==> src/rtl/fifo_read_packer_if.sv <==
`default_nettype none
// ============================================================================
// fifo_read_packer_if
// FIFO read port plus packed-beat valid/ready stream for fifo_read_packer.
// Revision: 1.0
// ============================================================================
interface fifo_read_packer_if #(
  parameter int BITS  = 32,
  parameter int RATIO = 4
);
  localparam int CW = $clog2(RATIO + 1);

  logic                  p_read_en;
  logic [BITS-1:0]       p_read_data;
  logic                  p_read_empty;
  logic                  p_out_valid;
  logic                  p_out_ready;
  logic [BITS*RATIO-1:0] p_out_data;
  logic [CW-1:0]         p_out_words;

  modport master (
    output p_read_en,
    input  p_read_data,
    input  p_read_empty,
    output p_out_valid,
    input  p_out_ready,
    output p_out_data,
    output p_out_words
  );

  modport slave (
    input  p_read_en,
    output p_read_data,
    output p_read_empty,
    input  p_out_valid,
    output p_out_ready,
    input  p_out_data,
    input  p_out_words
  );
endinterface
`default_nettype wire

==> src/rtl/fifo_read_packer.sv <==
`default_nettype none
// ============================================================================
// fifo_read_packer
// Pops RATIO words from async_fifo (read_clk domain) and presents them as one
// packed valid/ready beat. Optional partial-beat flush: FIFO_READ_PACKER_TIMEOUT_EN.
// Revision: 1.0
// ============================================================================
module fifo_read_packer #(
  parameter int BITS           = 32,
  parameter int RATIO          = 4,
  parameter int READ_LATENCY   = 1,
  parameter int TIMEOUT_CYCLES = 64
) (
  input  logic               read_clk,
  input  logic               read_rst,
  fifo_read_packer_if.master bus
);
  localparam int CW = $clog2(RATIO + 1);

  typedef enum logic [0:0] {FILL = 1'b0, HOLD = 1'b1} state_t;

  state_t                state, state_n;
  logic [CW-1:0]         captured, captured_n;
  logic                  in_flight, in_flight_n;
  logic [BITS*RATIO-1:0] beat, beat_n;
  logic [CW-1:0]         words, words_n;
  logic [CW:0]           occupancy;
  logic                  read_en;
  logic                  cap;
  logic                  flush;

  if (READ_LATENCY != 0 && READ_LATENCY != 1) begin : g_bad_latency
    $fatal(1, "fifo_read_packer: READ_LATENCY must be 0 or 1");
  end
  if (RATIO < 2) begin : g_bad_ratio
    $fatal(1, "fifo_read_packer: RATIO must be at least 2");
  end
  if (TIMEOUT_CYCLES < 1) begin : g_bad_timeout
    $fatal(1, "fifo_read_packer: TIMEOUT_CYCLES must be at least 1");
  end

  // Words already captured plus the one still in flight must not exceed a beat.
  assign occupancy = {1'b0, captured} + {{CW{1'b0}}, in_flight};
  assign read_en   = !read_rst && (state == FILL) && !bus.p_read_empty &&
                     (occupancy < (CW+1)'(RATIO));
  assign cap       = (READ_LATENCY == 0) ? read_en : in_flight;

`ifdef FIFO_READ_PACKER_TIMEOUT_EN
  localparam int TW = $clog2(TIMEOUT_CYCLES + 1);

  logic [TW-1:0] idle, idle_n;
  logic          idle_cond;

  assign idle_cond = (state == FILL) && (captured != '0) && (captured < CW'(RATIO)) &&
                     !in_flight && bus.p_read_empty;
  assign flush     = idle_cond && (idle == TW'(TIMEOUT_CYCLES));

  always_comb begin
    idle_n = idle;
    if (cap || flush) begin
      idle_n = '0;
    end else if (idle_cond) begin
      idle_n = idle + 1'b1;
    end
  end

  always_ff @(posedge read_clk) begin
    if (read_rst) begin
      idle <= '0;
    end else begin
      idle <= idle_n;
    end
  end
`else
  assign flush = 1'b0;
`endif

  always_comb begin
    state_n     = state;
    captured_n  = captured;
    in_flight_n = 1'b0;
    beat_n      = beat;
    words_n     = words;
    case (state)
      FILL: begin
        in_flight_n = (READ_LATENCY != 0) && read_en;
        if (cap) begin
          for (int k = 0; k < RATIO; k++) begin
            if (captured == CW'(k)) begin
              beat_n[k*BITS +: BITS] = bus.p_read_data;
            end
          end
          captured_n = captured + 1'b1;
        end
        if ((captured_n == CW'(RATIO)) || flush) begin
          state_n = HOLD;
          words_n = captured_n;
        end
      end
      HOLD: begin
        // Clearing the beat here keeps unfilled upper words zero on a flushed beat.
        if (bus.p_out_ready) begin
          state_n    = FILL;
          captured_n = '0;
          beat_n     = '0;
          words_n    = '0;
        end
      end
      default: state_n = FILL;
    endcase
  end

  always_ff @(posedge read_clk) begin
    if (read_rst) begin
      state     <= FILL;
      captured  <= '0;
      in_flight <= 1'b0;
      beat      <= '0;
      words     <= '0;
    end else begin
      state     <= state_n;
      captured  <= captured_n;
      in_flight <= in_flight_n;
      beat      <= beat_n;
      words     <= words_n;
    end
  end

  assign bus.p_read_en   = read_en;
  assign bus.p_out_valid = (state == HOLD);
  assign bus.p_out_data  = beat;
  assign bus.p_out_words = words;
endmodule
`default_nettype wire

==> src/flat_wrapper.sv <==
// flat-port wrapper written by rule: the top's interface ports become plain ports
module fifo_read_packer_flat 
#(
  parameter int BITS           = 32,
  parameter int RATIO          = 4,
  parameter int READ_LATENCY   = 1,
  parameter int TIMEOUT_CYCLES = 64
)
  (read_clk, read_rst, bus_p_read_en, bus_p_read_data, bus_p_read_empty, bus_p_out_valid, bus_p_out_ready, bus_p_out_data, bus_p_out_words);
  fifo_read_packer_if #(.BITS(BITS), .RATIO(RATIO)) bus_i ();
  input  logic read_clk;
  input  logic read_rst;
  output wire logic [$bits(bus_i.p_read_en)-1:0] bus_p_read_en;
  input wire logic [$bits(bus_i.p_read_data)-1:0] bus_p_read_data;
  input wire logic [$bits(bus_i.p_read_empty)-1:0] bus_p_read_empty;
  output wire logic [$bits(bus_i.p_out_valid)-1:0] bus_p_out_valid;
  input wire logic [$bits(bus_i.p_out_ready)-1:0] bus_p_out_ready;
  output wire logic [$bits(bus_i.p_out_data)-1:0] bus_p_out_data;
  output wire logic [$bits(bus_i.p_out_words)-1:0] bus_p_out_words;
  assign bus_p_read_en = bus_i.p_read_en;
  assign bus_i.p_read_data = bus_p_read_data;
  assign bus_i.p_read_empty = bus_p_read_empty;
  assign bus_p_out_valid = bus_i.p_out_valid;
  assign bus_i.p_out_ready = bus_p_out_ready;
  assign bus_p_out_data = bus_i.p_out_data;
  assign bus_p_out_words = bus_i.p_out_words;
  fifo_read_packer #(.BITS(BITS), .RATIO(RATIO), .READ_LATENCY(READ_LATENCY), .TIMEOUT_CYCLES(TIMEOUT_CYCLES)) u_core (.read_clk(read_clk), .read_rst(read_rst), .bus(bus_i));
endmodule
==> config.mk <==
export PLATFORM = ihp-sg13g2
export DESIGN_NAME = fifo_read_packer_flat
export DESIGN_NICKNAME = d
export VERILOG_FILES = /design/src/rtl/fifo_read_packer_if.sv /design/src/rtl/fifo_read_packer.sv /design/src/flat_wrapper.sv
export SDC_FILE = /design/constraint.sdc
export NUM_CORES = 1
export LEC_CHECK = 0
export BUFFER_PORTS_ARGS = -buffer_cell sg13g2_buf_2
export CORE_AREA = 18 18 115 214
export DETAILED_ROUTE_END_ITERATION = 12
export DIE_AREA = 0 0 133 232
export GPL_TIMING_DRIVEN = 0
export HOLD_SLACK_MARGIN = 0.03
export PLACE_DENSITY = 0.87
export SYNTH_ARGS = -nofsm -noshare
export SYNTH_HDL_FRONTEND = slang
export SYNTH_SLANG_ARGS = --single-unit
==> constraint.sdc <==
create_clock -name read_clk -period 1.63 [get_ports read_clk]
set_input_delay 0.163 -clock read_clk [delete_from_list [all_inputs] [get_ports read_clk]]
set_output_delay 0.163 -clock read_clk [all_outputs]
set_load 0.02 [all_outputs]
; ---- After elaboration in Yosys (flattened, before gate mapping)
; Cells that the tools add are included.
[totals]
ff_bits = 136
latch_bits = 0
mem_bits_rw = 0
romBits = 0
elab_cells = 51
n_memories = 0
[op_classes]
addsub = 2
mul = 0
n_div = 0
n_lt_le_gt_ge = 1
n_eq_ne = 11
shifts = 0
mux = 16
bitwise_logic = 1
reduce_logical = 12
[ops]
columns = cell, n
row1 = 2-to-1 mux 128 bit, 2
row2 = case mux 128 bit (2 select lines), 1
row3 = 2-to-1 mux 32 bit, 4
row4 = 2-to-1 mux 3 bit, 4
row5 = != test 2 bit (second input constant), 6
row6 = case mux 3 bit (2 select lines), 2
row7 = AND reduction 3 bit, 4
row8 = == test 3 x 2 -> 1 bit (second input constant), 2
row9 = adder 3 x 1 -> 4 bit, 1
row10 = < comparator 4 x 3 -> 1 bit (second input constant), 1
row11 = adder 3 x 1 -> 3 bit (second input constant), 1
row12 = == test 3 x 1 -> 1 bit (second input constant), 1
row13 = == test 3 bit (second input constant), 1
row14 = logical AND 1 bit, 3
row15 = zero test 3 bit, 1
row16 = zero test 1 bit, 2
row17 = 2-to-1 mux 1 bit, 2
row18 = != test 2 x 1 -> 1 bit (second input constant), 1
row19 = case mux 1 bit (2 select lines), 1
row20 = AND reduction 2 bit, 1
row21 = OR reduction 2 bit, 1
row22 = NOT 1 bit, 1

; ---- Depth between registers and ports, before layout
; Gate-level depths: netlist of run 1.
[logic_depth]
word_depth = 6
ltp_mapped = 7

; ---- Least setup slack after synthesis of run 1
; Ideal clock, no wire load.
[synth_timing]
path_type = register to register
start = register u_core.state (netlist: u_core.bus.p_out_valid)
end = register u_core.beat[123] (netlist: u_core.bus.p_out_data[123])
setup_time_ns = 0.129
t_arrival_ns = 0.858
t_required_ns = 1.501
setup_slack_ns = 0.643
stages_incl_launch_ff = 8
n_path_buf = 3
path_cell_list = dfrbpq_1 -> buf_8 -> a21o_1 -> buf_4 -> a21oi_2 -> buf_8 -> nand2_1 -> o21ai_1
[synth_between]
elab_chain_cells = 3
[synth_lines]
columns = item, line
row1 = start: declaration, fifo_read_packer.sv:22  ; state_t state, state_n;
row2 = start signal: assignment, fifo_read_packer.sv:121  ; state <= state_n;
row3 = NOT 1 bit, fifo_read_packer.sv:84  ; case (state)
row4 = != test 2 x 1 -> 1 bit (no line) or != test 2 bit (tied branches), n/a
row5 = AND reduction 3 bit (no line), n/a
row6 = end signal: assignment, fifo_read_packer.sv:124  ; beat <= beat_n;
row7 = end: declaration, fifo_read_packer.sv:25  ; logic [BITS*RATIO-1:0] beat, beat_n;
; Parallel ways exist; a longest one is shown, timed or not.
; A chain may end at the register's enable or synchronous reset.

; ---- Worst setup path after layout of run 1
[layout_timing]
start = register u_core.state (netlist: u_core.bus.p_out_valid)
end = output bus_p_read_en
[layout_between]
elab_chain_cells = 4
[layout_lines]
columns = item, line
row1 = NOT 1 bit, fifo_read_packer.sv:44  ; assign read_en = !read_rst && (state == FILL) && !bus.p_read_empty &&
row2 = logical AND 1 bit (3 in a row), fifo_read_packer.sv:44
row3 = end: declaration, flat_wrapper.sv:13  ; output wire logic [$bits(bus_i.p_read_en)-1:0] bus_p_read_en;
; No other way between the ends.

==> impl_metrics.json, run 1 <==
{
  "status": "complete, but fails checks",
  "violations": "max-fanout violations",
  "r2r_slack_ps": 200,
  "path_delay_family": "buffers and inverters",
  "ios": 169,
  "drv_cap": 0,
  "netlist_top_cells_count": "dfrbpq_1 (136), nor2_1 (101), a21o_1 (97)",
  "grt_pass1_wl_um": 39000,
  "drv_fanout": 1,
  "cts_tree": "built",
  "cp-start-kind": "register",
  "synth_ff_type": "dfrbpq_1",
  "cp_num_buf_inv": 7,
  "timing.rr.start": "u_core.bus.p_out_valid",
  "synth_area_per_cell_um2": 20.6,
  "ir_drop_uv": 8010,
  "relSlewSlack": 0.897,
  "ff_latch_area_um2": 6660,
  "max_stage_delay_ps": 190,
  "setup_ws_ps": 100,
  "dr_total_vias": 4870,
  "p_per_area_nw_per_um2": 615,
  "ant_nets": 0,
  "final_area_um2": 14900,
  "final_nets": 934,
  "clkTransAtPathRegs_ps": 20,
  "grt.total_usage": 0.117,
  "drt_wl_total_um": 26000,
  "maxSlewViolCount": 0,
  "fillers": 692,
  "period_needed_ps": 1530,
  "first_iter_violations": 345,
  "path_cells": "buf_8 -> buf_8 -> buf_8 -> buf_4 -> buf_2 -> buf_4 -> nor2_2 -> and2_1 -> buf_2",
  "netlist.top_cell.by_area": "dfrbpq_1",
  "clock.fmax_mhz": 654,
  "cp.depth": 9,
  "firstDrtPassIters": 4,
  "antenna_found_initial": 0,
  "cp.required_ps": 1470,
  "grt_overflow_total": 0,
  "leakage_uw": 0.365,
  "clockBufferDepth": 3,
  "hold-path-endpoint": "u_core.bus.p_out_data[127]",
  "skew_ps": 8.03,
  "clock_sinks": 136,
  "htree_num_levels": 5,
  "ff2ff_path_depth": 9,
  "worstSkewPairLatency_ps": 370,
  "ys_warn_count": 1,
  "cp-end-kind": "output port",
  "multiInputGateArea_um2": 3200,
  "drive_gt1_frac": 0.287,
  "ys_seq_area_frac": 0.637,
  "yosysMostFrequentCell": "dfrbpq_1",
  "die_y_um": 232,
  "fp-row-count": 51,
  "critPathKind": "register to output port",
  "crit_arrival_ps": 1370,
  "synth.top_cell.area_share": 0.637,
  "synth_area_leaders": "dfrbpq_1 (64%), a21o_1 (12%), nor2_1 (7.0%)",
  "rsz0062_at_grt": "false",
  "cp_slowest_cell": "dfrbpq_1",
  "grt_max_degree": 17,
  "core-area_um2": 18600,
  "finalSetupViolations": 0,
  "whs_ps": 43.8,
  "ys_ff_latch": 136,
  "cts_made_buffers": 49,
  "crit_path_frequent_cell": "buf_8",
  "start_util": 0.563,
  "routedWlPerCell_um": 28.8,
  "hp-class": "input port to register",
  "dpl.hpwl_um": 20000,
  "ys_types": 27,
  "final.period_utilization": 0.939,
  "taps": 0,
  "netlist_area_um2": 10500,
  "grt_pass1_vias": 5086,
  "dieArea_um2": 30900,
  "hold_viol_final": 0,
  "synth_cells": 508,
  "tightest_slew_ps": 259,
  "place_area_um2": 13200,
  "area_delta_synth_final_pct": 42.2,
  "io_buffers": 167,
  "r2r_end": "u_core.bus.p_out_data[109]",
  "root_buffer": "buf_8",
  "worstHoldStart": "bus_p_read_data[31]",
  "via_per_inst": 5.39,
  "fin_tns_setup_ps": 0,
  "finalWeightedCongestion": 0.575,
  "worstHoldPathCells": 3,
  "drcViolationCount": 0,
  "dpl_worst_slack_ps": 32.9,
  "diodes": 0,
  "die_w_um": 133,
  "crit_path_max_fanout": 8
}
cell usage in the layout (no fill, tap or decap), types with 33 or more instances in the layout:
cell	count
buf_2	172
dfrbpq_1	136
nor2_1	100
o21ai_1	33
buf_1	34
nand2_1	34
tiehi	136
nand2b_1	34
buf_8	52
a21o_1	97
area by class of cell:
cell class	count	area share
Buffer	35	0.0404
Clock buffer	49	0.101
Sequential cell	136	0.448
Multi-Input combinational cell	333	0.215
Clock inverter	8	0.00293
Inverter	3	0.00110
Timing Repair Buffer	204	0.126
Tie cell	136	0.0663
worst reg2reg max path, delay by kind of cell, from the launching register on:
kind / cells / stage delay (ps)
AO/OA/AOI/OAI: 3 / 390
AND/OR/NAND/NOR: 1 / 100
flip-flops: 1 / 190
buffers and inverters: 5 / 620
registers in the layout, summed over array words and instances (netlist names):
| signal | flops |
|---|---|
| u_core.bus.p_out_data | 128 |
| u_core.bus.p_out_valid | 1 |
| u_core.bus.p_out_words | 3 |
| u_core.cap | 1 |
| u_core.captured | 3 |
routing by layer:
metal   part of all wire  routed length (um)  up-vias  track usage
Metal5                 0                   0        -            0
Metal1                 -                   -     2451            -
Metal2              0.57               14800     2285        0.323
Metal3              0.40               10300      134        0.161
Metal4             0.035                 900        0      0.00465
through the flow:
stage | std cells | total power, uW | util
after global placement | 810 | 4990 | 0.697
after CTS | 904 | 9150 | 0.799
final | 904 | 9150 | 0.800
after global routing | 904 | 9360 | 0.800
after floorplan | 643 | 4870 | -
after detailed placement | 841 | 5020 | 0.709
worst max-delay path by stage:
stage / to / start / slack (ps)
after global placement: u_core.bus.p_out_data[125] / u_core.bus.p_out_valid / 550
after detailed placement: u_core.bus.p_out_data[26] / u_core.bus.p_out_valid / 30
after floorplan: u_core.bus.p_out_data[123] / u_core.bus.p_out_valid / 640
final: bus_p_read_en / u_core.bus.p_out_valid / 100
after CTS: bus_p_read_en / u_core.bus.p_out_valid / 3
after global routing: bus_p_read_en / u_core.bus.p_out_valid / 20
cells by family (layout without fill, tap and decap cells):
| family | after synthesis | in the layout | synth area share |
|---|---|---|---|
| AO/OA/AOI/OAI | 142 | 142 | 0.159 |
| buffers and inverters | 38 | 299 | 0.0575 |
| other | 1 | 136 | 0.000693 |
| flip-flops | 136 | 136 | 0.637 |
| AND/OR/NAND/NOR | 191 | 191 | 0.146 |
power breakdown:
part           internal (uW)  switching, uW  total [uW]
sequential              4600           22.6        4630
clock                   2920           1230        4150
combinational            144            230         375
total                   7670           1480        9150
what timing repair did:
action / CTS / global route
hold buffers: 6 / 0
endpoints found under the hold margin: 5 / 0
resized for setup: 6 / 3
setup buffers: 0 / 0
endpoints found under the setup margin: 1 / 1
gates cloned: 0 / 0
Note: power is estimated with default switching activity, not from simulation.
==> inputs of run 2 (changes only) <==
BUFFER_PORTS_ARGS = -buffer_cell sg13g2_buf_4   (was -buffer_cell sg13g2_buf_2)
==> impl_metrics.json, run 2 (synthesized netlist as in run 1, its figures left out) <==
{
  "power_frac_clock": 0.452,
  "comb_power_share": 0.046,
  "ant_nets": 0,
  "timing.rr.start": "u_core.bus.p_out_valid",
  "drv_cap": 0,
  "wl_metal4_um": 1590,
  "firstDrtPassIters": 4,
  "whs_ps": 45.5,
  "crit_arrival_ps": 1780,
  "die_y_um": 232,
  "switchingPower_uw": 1500,
  "die_w_um": 133,
  "clock.fmax_mhz": 642,
  "final_cell_mix": "buf_4 (175), tiehi (136), dfrbpq_1 (135)",
  "grt_pass1_vias": 5161,
  "seq_power_share": 0.502,
  "skew_ps": 11.4,
  "drcViolationCount": 0,
  "rsz0062_at_grt": "false",
  "worstSkewPairLatency_ps": 370,
  "first_iter_violations": 281,
  "drive_gt1_frac": 0.287,
  "drt_wl_total_um": 27700,
  "dpl_worst_slack_ps": 11.1,
  "max_stage_delay_ps": 380,
  "critPathKind": "input port to register",
  "leakage_uw": 0.339,
  "diodes": 0,
  "path_cells": "dlygate4sd3_1 -> buf_8 -> buf_1 -> a21o_1 -> buf_4 -> a21oi_2 -> buf_8 -> buf_1 -> nand2_1 -> o21ai_1",
  "relSlewSlack": 0.899,
  "grt_pass1_wl_um": 41300,
  "layout_commonest_cell": "buf_4",
  "core-area_um2": 18600,
  "dieArea_um2": 30900,
  "p_per_area_nw_per_um2": 582,
  "dpl.hpwl_um": 20200,
  "cp.required_ps": 1850,
  "postCtsSetupRepairBufs": 0,
  "cts_made_buffers": 49,
  "finalSetupViolations": 0,
  "internal_power_uw": 7710,
  "setup_ws_ps": 72.4,
  "final_area_um2": 15800,
  "ios": 169,
  "place_inst": 841,
  "root_buffer": "buf_8",
  "grt_max_degree": 17,
  "drv_fanout": 1,
  "hp-class": "input port to register",
  "clkTransAtPathRegs_ps": 30,
  "wl_metal3_um": 10600,
  "swShare": 0.163,
  "antenna_found_initial": 0,
  "cp_slowest_cell": "dlygate4sd3_1",
  "worstHoldStart": "bus_p_read_data[24]",
  "clockBufferDepth": 3,
  "clock_sinks": 136,
  "final.period_utilization": 0.956,
  "cts_tree": "built",
  "crit_path_max_fanout": 8,
  "taps": 0,
  "via_per_inst": 5.47,
  "fp-row-count": 51,
  "finalWeightedCongestion": 0.589,
  "ir_drop_uv": 6210,
  "cp-end-kind": "register",
  "fin_tns_setup_ps": 0,
  "grt_overflow_total": 0,
  "fin_cells": 905,
  "final_nets": 935,
  "maxSlewViolCount": 0,
  "routedWlPerCell_um": 30.6,
  "critPathLaunch": "read_rst",
  "dr_total_vias": 4950,
  "io_buffers": 167,
  "hold_viol_final": 0,
  "largest_reg_flops": 128,
  "place_area_um2": 14100,
  "cp-start-kind": "input port",
  "htree_num_levels": 5,
  "path_delay_family": "buffers and inverters",
  "tightest_slew_ps": 252,
  "violations": "max-fanout violations",
  "start_util": 0.563,
  "drt-metal2-wl_um": 15400,
  "period_needed_ps": 1560,
  "status": "complete, but fails checks",
  "cp_num_buf_inv": 6,
  "grt.total_usage": 0.125,
  "area_delta_synth_final_pct": 51.2
}
==> run 2: cell count changes in the layout (fill, tap and decap cells not counted) <==
cell,change
dfrbpq_2,+1
buf_8,+1
dfrbpq_1,-1
buf_4,+167
dlygate4sd3_1,+1
buf_2,-168
==> run 2: through the flow <==
| step | util | total power [uW] |
|---|---|---|
| after global placement | 0.746 | 5040 |
| after CTS | 0.848 | 9190 |
| after floorplan | - | 4870 |
| after detailed placement | 0.758 | 5060 |
| final | 0.851 | 9220 |
| after global routing | 0.851 | 9420 |
==> run 2: power by group through the flow <==
stage / combinational, uW / clock, uW / sequential (uW)
final: 423 / 4160 / 4630
after global routing: 456 / 4330 / 4630
after CTS: 412 / 4150 / 4630
after detailed placement: 395 / 0 / 4660
after global placement: 372 / 0 / 4660
after floorplan: 176 / 0 / 4690
==> run 2: worst paths after layout <==
kind,endpoint,slack (ps),cells after the start
hold / removal,u_core.bus.p_out_data[120],50,3
setup / recovery,u_core.bus.p_out_data[105],70,10
hold reg to reg,u_core.bus.p_out_words[1],290,1
setup reg to reg,u_core.bus.p_out_data[105],140,9
==> run 2: what timing repair did <==
item / in CTS / in global routing
gates cloned: 0 / 0
hold buffers: 6 / 1
resized for setup: 7 / 4
setup endpoints to repair: 10 / 1
pin swaps: 0 / 0
hold endpoints to repair: 6 / 1
==> run 2: layout make-up <==
cell class	count	area, um2
Clock inverter	8	43.5
Multi-Input combinational cell	333	3200
Fill cell	607	2780
Timing Repair Buffer	205	2790
Clock buffer	49	1500
Sequential cell	136	6660
Tie cell	136	987
Inverter	3	16.3
Buffer	35	615
==> run 2: tightest hold or removal path: stages <==
cell,delay (ps)
buf_4,60
nand2b_1,80
o21ai_1,70
==> run 2: layer usage <==
layer,global-route usage,share of wire,vias to the layer above
Metal5,0,0.0030,-
Metal4,0.00375,0.058,6
Metal3,0.162,0.38,181
Metal2,0.356,0.56,2296
Metal1,-,-,2467
